File: config.mk
export PLATFORM = asap7
export DESIGN_NAME = seg_scan_capture
export DESIGN_NICKNAME = d
export VERILOG_FILES = /design/src/rtl/seg_pkg.sv /design/src/rtl/seg_to_hex.sv /design/src/rtl/seg_scan_capture.sv
export SDC_FILE = /design/constraint.sdc
export NUM_CORES = 1
export LEC_CHECK = 0
export BUFFER_PORTS_ARGS = -buffer_cell BUFx2_ASAP7_75t_R
export CORE_MARGIN = 1
export CORE_UTILIZATION = 54
export CORNER = TC
export CTS_CLUSTER_DIAMETER = 8
export CTS_CLUSTER_SIZE = 20
export DETAILED_ROUTE_END_ITERATION = 8
export GPL_TIMING_DRIVEN = 0
export PLACE_DENSITY = 0.84
export SLEW_MARGIN = 10
export SYNTH_ARGS = -nofsm -noshare
export SYNTH_HDL_FRONTEND = slang
export SYNTH_HIERARCHICAL = 1
export SYNTH_MINIMUM_KEEP_SIZE = 0
export SYNTH_SLANG_ARGS = --single-unit
File: constraint.sdc
# times in ps, capacitances in fF
create_clock -name clk -period 580 [get_ports clk]
set_clock_uncertainty 20 [all_clocks]
set_input_delay 29 -clock clk [delete_from_list [all_inputs] [get_ports clk]]
set_output_delay 29 -clock clk [all_outputs]
set_load 10 [all_outputs]
File: src/rtl/seg_pkg.sv
// Shared types, constants and helpers for the segment-scan capture block.
package seg_pkg;

  localparam int SEG_WIDTH  = 8;
  localparam int MAX_DIGITS = 8;

  typedef enum logic [1:0] {
    ST_IDLE   = 2'd0,
    ST_SETTLE = 2'd1,
    ST_HELD   = 2'd2
  } seg_state_e;

  // Active-low gfedcba patterns; entry i is the pattern shown for hex digit i.
  localparam logic [15:0][6:0] SEG_TABLE = {
    7'h0E, 7'h06, 7'h21, 7'h46, 7'h03, 7'h08, 7'h10, 7'h00,
    7'h78, 7'h02, 7'h12, 7'h19, 7'h30, 7'h24, 7'h79, 7'h40
  };

  function automatic logic [3:0] count_ones(input logic [MAX_DIGITS-1:0] v);
    logic [3:0] n;
    n = 4'd0;
    for (int i = 0; i < MAX_DIGITS; i++) begin
      n = n + {3'd0, v[i]};
    end
    return n;
  endfunction

endpackage

File: src/rtl/seg_to_hex.sv
// Combinational 7-segment (active-low gfedcba) to hex nibble decoder.
module seg_to_hex
  import seg_pkg::*;
(
  input  logic [6:0] pattern,
  output logic [3:0] nibble,
  output logic       valid
);

  // Table entries are distinct, so OR-ing the matching index is exact.
  always_comb begin
    nibble = 4'h0;
    valid  = 1'b0;
    for (int i = 0; i < 16; i++) begin
      nibble = nibble | ({4{pattern == SEG_TABLE[i]}} & 4'(i));
      valid  = valid | (pattern == SEG_TABLE[i]);
    end
  end

endmodule

File: src/rtl/seg_scan_capture.sv
// Captures a multiplexed 7-segment scan into a hex frame with per-digit settling.
// Optional macro SEG_CAPTURE_DP_EN enables decimal-point capture on dp.
module seg_scan_capture
  import seg_pkg::*;
#(
  parameter int DIGITS = 8,
  parameter int SETTLE = 4
) (
  input  logic        clk,
  input  logic        rst,
  input  logic [7:0]  seg,
  input  logic [7:0]  pnp,
  output logic [31:0] value,
  output logic [7:0]  dp,
  output logic        frame_valid,
  output logic        err
);

  localparam logic [MAX_DIGITS-1:0] DIGIT_MASK   = 8'((9'd1 << DIGITS) - 9'd1);
  localparam logic [7:0]            SETTLE_CNT   = 8'(SETTLE);
  localparam seg_state_e            START_STATE  = (SETTLE == 1) ? ST_HELD : ST_SETTLE;
  localparam logic                  START_SAMPLE = 1'(SETTLE == 1);
`ifdef SEG_CAPTURE_DP_EN
  localparam logic [SEG_WIDTH-1:0]  SEG_CMP_MASK = 8'hFF;
`else
  localparam logic [SEG_WIDTH-1:0]  SEG_CMP_MASK = 8'h7F;
`endif

  logic [SEG_WIDTH-1:0]  seg_meta_r, seg_sync_r, seg_prev_r;
  logic [MAX_DIGITS-1:0] pnp_meta_r, pnp_sync_r, act_prev_r;
  seg_state_e            state_r, state_s;
  logic [7:0]            cnt_r, cnt_s;
  logic [MAX_DIGITS-1:0] mask_r, mask_s;
  logic [31:0]           shadow_r, value_r;
  logic                  frame_valid_r, err_r, err_s;
  logic [MAX_DIGITS-1:0] act_s;
  logic [3:0]            act_cnt_s;
  logic [2:0]            idx_s;
  logic                  changed_s, sample_s, multi_s, frame_done_s;
  logic                  sample_ok_s, sample_bad_s;
  logic [3:0]            hex_s;
  logic                  hex_valid_s;

  seg_to_hex u_seg_to_hex (
    .pattern (seg_sync_r[6:0]),
    .nibble  (hex_s),
    .valid   (hex_valid_s)
  );

  // Synchronizers idle high (inactive); prev copies feed change detection.
  always_ff @(posedge clk or posedge rst) begin
    if (rst) begin
      seg_meta_r <= 8'hFF;
      seg_sync_r <= 8'hFF;
      pnp_meta_r <= 8'hFF;
      pnp_sync_r <= 8'hFF;
      seg_prev_r <= 8'hFF;
      act_prev_r <= 8'h00;
    end else begin
      seg_meta_r <= seg;
      seg_sync_r <= seg_meta_r;
      pnp_meta_r <= pnp;
      pnp_sync_r <= pnp_meta_r;
      seg_prev_r <= seg_sync_r;
      act_prev_r <= act_s;
    end
  end

  // Active anode decode and change detection on the synchronized bus.
  always_comb begin
    act_s     = ~pnp_sync_r & DIGIT_MASK;
    act_cnt_s = count_ones(act_s);
    changed_s = (act_s != act_prev_r) ||
                ((seg_sync_r & SEG_CMP_MASK) != (seg_prev_r & SEG_CMP_MASK));
    idx_s     = 3'd0;
    for (int i = 0; i < MAX_DIGITS; i++) begin
      idx_s = idx_s | ({3{act_s[i]}} & 3'(i));
    end
  end

  // Next-state logic; a fresh single-anode pattern always restarts at count 1.
  always_comb begin
    state_s  = state_r;
    cnt_s    = cnt_r;
    sample_s = 1'b0;
    multi_s  = 1'b0;
    if (act_cnt_s > 4'd1) begin
      multi_s = 1'b1;
      state_s = ST_IDLE;
      cnt_s   = 8'd0;
    end else if (act_cnt_s == 4'd0) begin
      state_s = ST_IDLE;
      cnt_s   = 8'd0;
    end else begin
      case (state_r)
        ST_IDLE: begin
          state_s  = START_STATE;
          cnt_s    = 8'd1;
          sample_s = START_SAMPLE;
        end
        ST_SETTLE: begin
          if (changed_s) begin
            state_s  = START_STATE;
            cnt_s    = 8'd1;
            sample_s = START_SAMPLE;
          end else if (cnt_r + 8'd1 == SETTLE_CNT) begin
            state_s  = ST_HELD;
            cnt_s    = cnt_r + 8'd1;
            sample_s = 1'b1;
          end else begin
            state_s  = ST_SETTLE;
            cnt_s    = cnt_r + 8'd1;
          end
        end
        ST_HELD: begin
          if (changed_s) begin
            state_s  = START_STATE;
            cnt_s    = 8'd1;
            sample_s = START_SAMPLE;
          end else begin
            state_s  = ST_HELD;
          end
        end
        default: begin
          state_s = ST_IDLE;
          cnt_s   = 8'd0;
        end
      endcase
    end
  end

  // FSM state and settle counter.
  always_ff @(posedge clk or posedge rst) begin
    if (rst) begin
      state_r <= ST_IDLE;
      cnt_r   <= 8'd0;
    end else begin
      state_r <= state_s;
      cnt_r   <= cnt_s;
    end
  end

  // A sample on the frame-complete cycle lands in the freshly cleared mask.
  always_comb begin
    frame_done_s = (mask_r == DIGIT_MASK);
    sample_ok_s  = sample_s & hex_valid_s;
    sample_bad_s = sample_s & ~hex_valid_s;
    mask_s       = (frame_done_s ? 8'h00 : mask_r) | (sample_ok_s ? act_s : 8'h00);
    if (multi_s || sample_bad_s) begin
      err_s = 1'b1;
    end else if (frame_done_s) begin
      err_s = 1'b0;
    end else begin
      err_s = err_r;
    end
  end

  // Shadow buffer, capture mask, frame publish and sticky error.
  always_ff @(posedge clk or posedge rst) begin
    if (rst) begin
      mask_r        <= 8'h00;
      shadow_r      <= 32'h0000_0000;
      value_r       <= 32'h0000_0000;
      frame_valid_r <= 1'b0;
      err_r         <= 1'b0;
    end else begin
      mask_r        <= mask_s;
      err_r         <= err_s;
      frame_valid_r <= frame_done_s;
      if (frame_done_s) begin
        value_r <= shadow_r;
      end
      if (sample_ok_s) begin
        shadow_r[{idx_s, 2'b00} +: 4] <= hex_s;
      end
    end
  end

`ifdef SEG_CAPTURE_DP_EN
  logic [MAX_DIGITS-1:0] dp_shadow_r, dp_r;

  // Decimal points follow the same slot/publish rules as the nibbles.
  always_ff @(posedge clk or posedge rst) begin
    if (rst) begin
      dp_shadow_r <= 8'h00;
      dp_r        <= 8'h00;
    end else begin
      if (sample_ok_s) begin
        dp_shadow_r[idx_s] <= ~seg_sync_r[7];
      end
      if (frame_done_s) begin
        dp_r <= dp_shadow_r;
      end
    end
  end

  assign dp = dp_r;
`else
  assign dp = 8'h00;
`endif

  assign value       = value_r;
  assign frame_valid = frame_valid_r;
  assign err         = err_r;

endmodule

==> flow_metrics.tcl, run 1 <==
set metrics [dict create \
    status "finished, final reports clean" \
    path_clk_slew_ps 15 \
    synth-seq-cells 129 \
    port_buffers 50 \
    grt_overflow 0 \
    dpl.cell_count 861 \
    yosysMostFrequentCell "DFFASRHQNx1" \
    drive_gt1_share_pct 35.8 \
    r2r.worst_path.cells 12 \
    powerDensity_mw_per_mm2 4440 \
    cts_tree "done" \
    ys_async_sr_fraction_pct 100 \
    r2r_slack_ps 68 \
    finalCriticalPeriod_ps 512 \
    synth_top_flop_cell "DFFASRHQNx1" \
    crit_end "shadow_r[4]$_DFFE_PP0P_" \
    num_rows 47 \
    core-area_um2 164 \
    fin_cells 972 \
    drt_iter0_markers 171 \
    hold_viol 0 \
    cap_violations 0 \
    slew_headroom_pct 47.9 \
    gp_congestion 0.600 \
    timing.rr.start "seg_sync_r[2]$_DFF_PP1_" \
    critPathLaunch "seg_sync_r[2]$_DFF_PP1_" \
    clk_latency_ps 85 \
    dr_total_vias 6409 \
    hpwl_mm 1.21 \
    grt_pass1_wl_mm 2.88 \
    drt_wl_total_mm 1.78 \
    io_pins 60 \
    firstDrtPassIters 4 \
    fp.dieH_um 15.0 \
    fin_util_pct 70.7 \
    drc 0 \
    die_w_um 15.0 \
    criticalPathCategory "flop to flop" \
    setup_tns_ps 0 \
    worst_r2r_endpoint "shadow_r[4]$_DFFE_PP0P_" \
    synth_top_area_share_pct 53.8 \
    synth.avg_cell_area_um2 0.157 \
    finalSetupViolations 0 \
    die-area_um2 224 \
    synth_common_cells "129 x DFFASRHQNx1, 106 x INVx1, 37 x OA21x2" \
    worstSetupEndpointType "flop" \
    ir_drop_v 0.00208 \
    max_freq_mhz 1950 \
    p_leak_nw 88.3 \
    final.period_utilization_pct 88.3 \
    path_max_fanout 10 \
    ys_types 44 \
    cts_resized 0 \
    max-clock-path-buffers 2 \
    ant_nets 0 \
    p_total_uw 514 \
    hold_class "input port to async pin" \
    nets 884 \
    cts_max_level 4 \
    holdWs_ps 2.00 \
    rsz0062_at_grt "no" \
    syn_area_um2 91.0 \
    yosysTopAreaCell "DFFASRHQNx1" \
    grt_max_degree 52 \
    drv_slew 0 \
    start_kind "flop" \
    critPathRequiredTime_ps 621 \
    wl_per_cell_um 1.83 \
    start_util_pct 55.5 \
    ys_seq_area_share_pct 53.8 \
    via_per_inst 6.59 \
    cts-root-buf "BUFx4" \
    yosysWarnings 33 \
    ys_top_cells_by_area "DFFASRHQNx1 54%, INVx1 5.1%, OA21x2 4.2%, AND4x1 3.0%, AOI21x1 2.9%" \
    cts_sinks 129 \
    worstMarginPinSlew_ps 167 \
    arrival_ps 554 \
    syn2layout_area_growth_pct 27.3 \
    grt_usage_pct 9.95 \
    grt_pass1_vias 6019 \
    postSynthCellCount 580 \
    antenna_cells 0 \
    cts_made_buffers 17 \
]
layout by cell type (no fill, tap or decap), drive strengths merged, types with 12 or more instances in the layout:
master     instances
AOI21             23
AND4              29
AND2              28
INV              114
AND3              21
OA21              37
TIEHI            129
BUF              182
DFFASRHQN        129
OR3               21
NOR2              17
NAND2             27
OA211             12
AO21              20
layer usage:
metal | track usage (%) | routed length [um] | vias up
M1 | - | - | 2374
M2 | 20.6 | 577 | 3556
M3 | 21.9 | 987 | 415
M4 | 3.23 | 161 | 64
M5 | 2.73 | 50 | 0
M6 | 0 | 0 | 0
M7 | 0 | 0 | -
critical path, cell delays in order (launching register included):
cell and delay (ps):
DFFASRHQNx1 63, INVx1 36, INVx1 32, AND5x1 53, AO32x1 36, AO221x1 26, OR4x1 27, AND2x2 24
AND5x1 49, NAND3x2 21, BUFx6f 30, OR5x1 53, OAI21x1 11
cell type report:
| cell class | instances | area, um2 |
|---|---|---|
| buffer | 30 | 2.74 |
| clock buffer | 21 | 4.18 |
| clock inverter | 11 | 1.71 |
| fill | 734 | 48.0 |
| inverter | 106 | 4.68 |
| multi-input combinational | 313 | 34.6 |
| sequential | 129 | 48.9 |
| tap | 94 | 2.74 |
| tie | 137 | 5.99 |
| timing repair buffer | 131 | 10.3 |
flip-flops by register name, indices dropped and copies added (netlist names), 8 cells and up:
name and flops:
shadow_r 32, mask_r 8, pnp_meta_r 8, value 32
act_prev_r 8, cnt_r 8, pnp_sync_r 8
worst min path at each step:
stage,slack [ps],endpoint
final,2,shadow_r[12]$_DFFE_PP0P_
after global routing,0.6,shadow_r[14]$_DFFE_PP0P_
after CTS,3,shadow_r[12]$_DFFE_PP0P_
after detailed placement,14,pnp_meta_r[5]$_DFF_PP1_
after global placement,14,pnp_meta_r[6]$_DFF_PP1_
after floorplan,-1,pnp_meta_r[0]$_DFF_PP1_
where the power goes:
| group | internal (mW) | switching (mW) | leakage, nW | total [mW] |
|---|---|---|---|---|
| Sequential | 0.170 | 0.00376 | 19.9 | 0.174 |
| Clock | 0.160 | 0.120 | 7.58 | 0.280 |
| Combinational | 0.0241 | 0.0356 | 60.8 | 0.0598 |
| Total | 0.354 | 0.160 | 88.3 | 0.514 |
repair_timing:
action / in CTS / in global routing
hold buffers: 79 / 0
setup buffers: 0 / 0
endpoints found under the hold margin: 55 / 0
stage by stage:
stage | instance area (um2) | setup slack (ps)
floorplan | 96.9 | 121
global placement | 103 | 86.3
detailed placement | 104 | 73.8
CTS | 116 | 74.3
global route | 116 | 58.8
finish | 116 | 67.8
logic make-up (layout without fill, tap and decap cells):
kind of cell | count (synthesis) | count (layout) | synth area share, %
and+or+nand+nor | 176 | 176 | 19.5
buffers and inverters | 136 | 299 | 8.11
DFF | 129 | 129 | 53.8
AOI/OAI and AO/OA | 117 | 117 | 14.9
xor gates and xnor gates | 17 | 17 | 3.06
adders and majority gates | 3 | 3 | 0.513
other | 2 | 137 | 0.0962
Note: power is estimated with default switching activity, not from simulation.
==> run 2: changes to the inputs <==
Settings changed: CORE_ASPECT_RATIO set to 1.25.
==> run 2 against run 1 <==
  * Total power is 2.7% lower
  * Highest routed layer unchanged
  * Combinational power is 1% higher
  * Critical path type unchanged
  * Hold slack improved by 6.9 ps
  * Utilization is 0.83 points lower
  * Non-clock buffer count grew 2
  * Wire length fell by 5.1%
  * Flip-flop and latch count stayed put
  * Via count fell by 1.7%
  * Clock-buffer cell count rose by 4
  * Clock power down 5%
  * Critical endpoint is now shadow_r[29]$_DFFE_PP0P_
  * Register-to-register slack about the same
  * Maximum frequency rose by 0.27%
  * Largest power group unchanged
==> flow_metrics.tcl, run 2 (synthesized netlist as in run 1, its figures left out) <==
set metrics [dict create \
    drive_gt1_share_pct 35.8 \
    cts_made_buffers 17 \
    core-area_um2 165 \
    m3WireLength_um 976 \
    ant_nets 0 \
    hold_buffers 79 \
    firstDrtPassIters 4 \
    path_max_fanout 10 \
    cap_violations 0 \
    wl_per_cell_um 1.71 \
    final_cell_mix "154 x BUFx2, 129 x DFFASRHQNx1, 129 x TIEHIx1, 105 x INVx1, 37 x OA21x2" \
    die_w_um 13.6 \
    clk_latency_ps 85 \
    slew_headroom_pct 69.5 \
    seqPwrFrac_pct 34.8 \
    path_cells "INVx1 -> NOR2x2 -> AND2x4 -> AO32x1 -> OR4x2 -> OR4x1 -> AND2x2 -> AND5x1 -> NAND3x2 -> BUFx6f -> OA31x2 -> AO21x2" \
    via_per_inst 6.40 \
    combPwrFrac_pct 12.1 \
    num_rows 53 \
    powerDensity_mw_per_mm2 4320 \
    worstMarginPinSlew_ps 97.5 \
    nets 886 \
    final.period_utilization_pct 88.1 \
    fill_cells 739 \
    drc 0 \
    antenna_cells 0 \
    io_pins 60 \
    fin_ws_ps 69.2 \
    finalSetupViolations 0 \
    drt_iter0_markers 118 \
    cts_sinks 129 \
    syn2layout_area_growth_pct 27.1 \
    grt_usage_pct 9.74 \
    arrival_ps 553 \
    setup_tns_ps 0 \
    start_kind "flop" \
    drv_slew 0 \
    ir_drop_v 0.00253 \
    finalCriticalPeriod_ps 511 \
    final_common_cell "BUFx2" \
    start_util_pct 55.0 \
    slowest_delay_ps 64 \
    grt_overflow 0 \
    wl_m4_um 142 \
    worstSetupEndpointType "flop" \
    grt_max_degree 46 \
    dpl.cell_count 874 \
    status "finished, final reports clean" \
    p_leak_nw 88.3 \
    dr_total_vias 6301 \
    grt_pass1_wl_mm 2.79 \
    power_frac_clock_pct 53.1 \
    drt-m2-wl_um 513 \
    final_area_um2 116 \
    hold_viol 0 \
    fin_cells 985 \
    die-area_um2 225 \
    postCtsSetupBuffers 0 \
    hpwl_mm 1.22 \
    dpl_worst_slack_ps 78.1 \
    fp.dieH_um 16.5 \
    critPathRequiredTime_ps 623 \
    fin_util_pct 69.9 \
    crit_buf_inv 2 \
    grt_pass1_vias 6035 \
    cts_resized 0 \
    hold_class "input port to flop" \
    power.switching_uw 144 \
    path_delay_family "simple AND/OR/NAND/NOR gates" \
    slowest_stage "DFFASRHQNx1" \
    switching_share_pct 28.8 \
    drt_wl_total_mm 1.69 \
    max_freq_mhz 1960 \
    cts_max_level 4 \
    port_buffers 50 \
    internal_power_uw 356 \
    criticalPathCategory "flop to flop" \
    max-clock-path-buffers 2 \
    cts-root-buf "BUFx4" \
    cts_tree "done" \
    rsz0062_at_grt "no" \
    gp_congestion 0.591 \
    path_clk_slew_ps 15 \
    postPlaceCellArea_um2 105 \
]
[run 2: cell count changes in the layout (fill, tap and decap cells not counted)]
cell | before | now
BUFx2 | 149 | 154
CKINVDCx5p33 | 3 | 0
BUFx16f | 0 | 2
INVx4 | 5 | 3
BUFx24 | 2 | 1
INVx3 | 1 | 2
INVx5 | 2 | 1
[run 2: per-stage QoR]
step	hold slack, ps	power, mW
after floorplan	-1.38	0.219
after global placement	14.4	0.224
after detailed placement	14.5	0.228
after CTS	0.934	0.499
after global routing	5.21	0.513
final	8.88	0.500
[run 2: layout make-up]
| class | count | area (um2) | area share [%] |
|---|---|---|---|
| Buffer | 30 | 2.74 | 2.37 |
| Sequential cell | 129 | 48.9 | 42.3 |
| Tap cell | 106 | 3.09 | 2.67 |
| Tie cell | 137 | 5.99 | 5.19 |
| Inverter | 106 | 4.68 | 4.05 |
| Clock inverter | 6 | 0.539 | 0.467 |
| Timing Repair Buffer | 133 | 10.6 | 9.13 |
| Multi-Input combinational cell | 313 | 34.6 | 29.9 |
| Clock buffer | 25 | 4.48 | 3.87 |
[run 2: final timing paths]
kind,start,end,slack (ps),cells past startpoint
worst min-delay path,pnp[7],pnp_meta_r[7]$_DFF_PP1_,9,6
worst max-delay path,seg_sync_r[3]$_DFF_PP1_,shadow_r[29]$_DFFE_PP0P_,69,12
worst max register to register,seg_sync_r[3]$_DFF_PP1_,shadow_r[29]$_DFFE_PP0P_,69,12
min in group asynchronous,rst,shadow_r[4]$_DFFE_PP0P_,17,7
worst min register to register,pnp_meta_r[2]$_DFF_PP1_,pnp_sync_r[2]$_DFF_PP1_,24,1
max in group asynchronous,rst,pnp_sync_r[2]$_DFF_PP1_,438,7
[run 2: worst min-delay path, cell delays in order]
cell   delay, ps
BUFx2         15
BUFx2         17
BUFx2         17
BUFx2         17
BUFx2         17
BUFx2         17
[run 2: per-layer routing]
| metal | part of all wire (%) | up-vias | GRT usage, % |
|---|---|---|---|
| M7 | 0 | - | 0 |
| M6 | 0 | 0 | 0 |
| M5 | 3.1 | 0 | 2.94 |
| M4 | 8.4 | 55 | 3.18 |
| M3 | 58 | 401 | 22.8 |
| M2 | 30 | 3469 | 18.3 |
| M1 | - | 2376 | - |
[run 2: power groups by stage]
| stage | clock network (mW) | logic (mW) | registers, mW |
|---|---|---|---|
| after floorplan | 0 | 0.0415 | 0.177 |
| final | 0.265 | 0.0605 | 0.174 |
| after CTS | 0.266 | 0.0588 | 0.174 |
| after global placement | 0 | 0.0463 | 0.178 |
| after global routing | 0.276 | 0.0632 | 0.174 |
| after detailed placement | 0 | 0.0500 | 0.178 |
==> run 3: changes to the inputs <==
Settings changed: CELL_PAD_IN_SITES_DETAIL_PLACEMENT set to 0, CELL_PAD_IN_SITES_GLOBAL_PLACEMENT set to 1, CORE_UTILIZATION 54 to 45.
==> run 3 against run 2 <==
  * Final area grew 0.10%
  * Via count down 1.8%
  * First-iteration DRC count up 25%
==> flow_metrics.tcl, run 3 (synthesized netlist as in run 1, its figures left out) <==
set metrics [dict create \
    status "finished, final reports clean" \
    cts_sinks 129 \
    fp.dieH_um 17.9 \
    final_cell_mix "152 x BUFx2, 129 x DFFASRHQNx1, 129 x TIEHIx1, 105 x INVx1, 37 x OA21x2" \
    path_max_fanout 10 \
    num_rows 58 \
    crit_buf_inv 2 \
    ir_drop_v 0.00154 \
    core-area_um2 198 \
    final_common_cell "BUFx2" \
    start_util_pct 46.0 \
    drive_gt1_share_pct 35.8 \
    final.period_utilization_pct 87.8 \
    wl_per_cell_um 1.71 \
    r2r.worst_path.cells 12 \
    path_delay_family "simple AND/OR/NAND/NOR gates" \
    final_area_um2 116 \
    m3WireLength_um 977 \
    nets 886 \
    finalCriticalPeriod_ps 509 \
    path_cells "INVx1 -> NOR2x2 -> AND2x4 -> AO32x1 -> OR4x2 -> OR4x1 -> AND2x2 -> AND5x1 -> NAND3x2 -> BUFx6f -> OA31x2 -> AO21x2" \
    grt_max_degree 36 \
    path_clk_slew_ps 15 \
    grt_overflow 0 \
    cp.depth 12 \
    rsz0062_at_grt "no" \
    slowest_delay_ps 64 \
    arrival_ps 552 \
    gp_congestion 0.578 \
    fill_cells 988 \
    hpwl_mm 1.26 \
    start_kind "flop" \
    drt_wl_total_mm 1.70 \
    worstMarginPinSlew_ps 154 \
    die-area_um2 263 \
    slew_headroom_pct 51.9 \
    drt-m2-wl_um 557 \
    worstSetupEndpointType "flop" \
    critPathRequiredTime_ps 623 \
    cts_resized 0 \
    max-clock-path-buffers 2 \
    finalSetupViolations 0 \
    grt_pass1_vias 5869 \
    drt_iter0_markers 147 \
    wl_m4_um 118 \
    drv_slew 0 \
    drc 0 \
    firstDrtPassIters 4 \
    holdWs_ps 11.0 \
    p_total_uw 487 \
    ant_nets 0 \
    slowest_stage "DFFASRHQNx1" \
    via_per_inst 6.22 \
    p_leak_nw 88.0 \
    antenna_cells 0 \
    dr_total_vias 6189 \
    cts_tree "done" \
    cts-root-buf "BUFx4" \
    postPlaceCellArea_um2 105 \
    grt_usage_pct 8.23 \
    max_freq_mhz 1960 \
    io_pins 60 \
    fin_cells 995 \
    postCtsSetupBuffers 0 \
    grt_pass1_wl_mm 2.79 \
    hold_buffers 80 \
    port_buffers 50 \
    die_w_um 14.7 \
    setup_tns_ps 0 \
    hold_class "input port to flop" \
    clk_latency_ps 84 \
    cap_violations 0 \
    cts_max_level 4 \
    cts_made_buffers 17 \
    hold_viol 0 \
    hold_path_depth 6 \
    syn2layout_area_growth_pct 27.2 \
    criticalPathCategory "flop to flop" \
    dpl.cell_count 884 \
    powerDensity_mw_per_mm2 4210 \
]
-- run 3: worst reg2reg max path, stage by stage (launching register included) --
cell         delay [ps]
DFFASRHQNx1          64
INVx1                42
NOR2x2               33
AND2x4               29
AO32x1               33
OR4x2                50
OR4x1                53
AND2x2               29
AND5x1               30
NAND3x2              30
BUFx6f               31
OA31x2               30
AO21x2               17
-- run 3: where the power goes --
group          internal [mW]  switching (mW)
registers              0.170         0.00358
clock network          0.140           0.112
logic                 0.0248          0.0354
total                  0.335           0.151
-- run 3: metrics by stage --
step / util [%] / worst slack (ps)
floorplan: - / 121
global placement: 52.5 / 87.0
detailed placement: 53.1 / 80.2
CTS: 58.5 / 78.2
global route: 58.5 / 62.4
finish: 58.5 / 70.9
-- run 3: final timing paths --
path                                              start                  endpoint  slack [ps]
min in group asynchronous                           rst      value[3]$_DFFE_PP0P_          15
worst max register to register  seg_sync_r[3]$_DFF_PP1_  shadow_r[28]$_DFFE_PP0P_          71
max in group asynchronous                           rst   seg_prev_r[5]$_DFF_PP1_         408
worst max-delay path            seg_sync_r[3]$_DFF_PP1_  shadow_r[28]$_DFFE_PP0P_          71
worst min register to register  seg_meta_r[1]$_DFF_PP1_   seg_sync_r[1]$_DFF_PP1_          23
worst min-delay path                             seg[5]   seg_meta_r[5]$_DFF_PP1_          11
-- run 3: cell type report --
cell class                 instances  area (um2)  area share [%]
tap                              116        3.38            2.92
sequential                       129        48.9            42.3
clock inverter                    11        1.01           0.870
clock buffer                      20        3.72            3.21
tie                              137        5.99            5.18
timing repair buffer             133        10.7            9.23
multi-input combinational        313        34.6            29.9
buffer                            30        2.74            2.37
inverter                         106        4.68            4.05
-- run 3: metal layers --
| metal | vias up | GRT usage [%] | share of wire [%] |
|---|---|---|---|
| M2 | 3456 | 16.1 | 33 |
| M6 | 0 | 0 | 0 |
| M4 | 51 | 2.46 | 6.9 |
| M3 | 306 | 18.8 | 58 |
| M5 | 0 | 2.53 | 2.7 |
| M1 | 2376 | - | - |
| M7 | - | 0 | 0 |
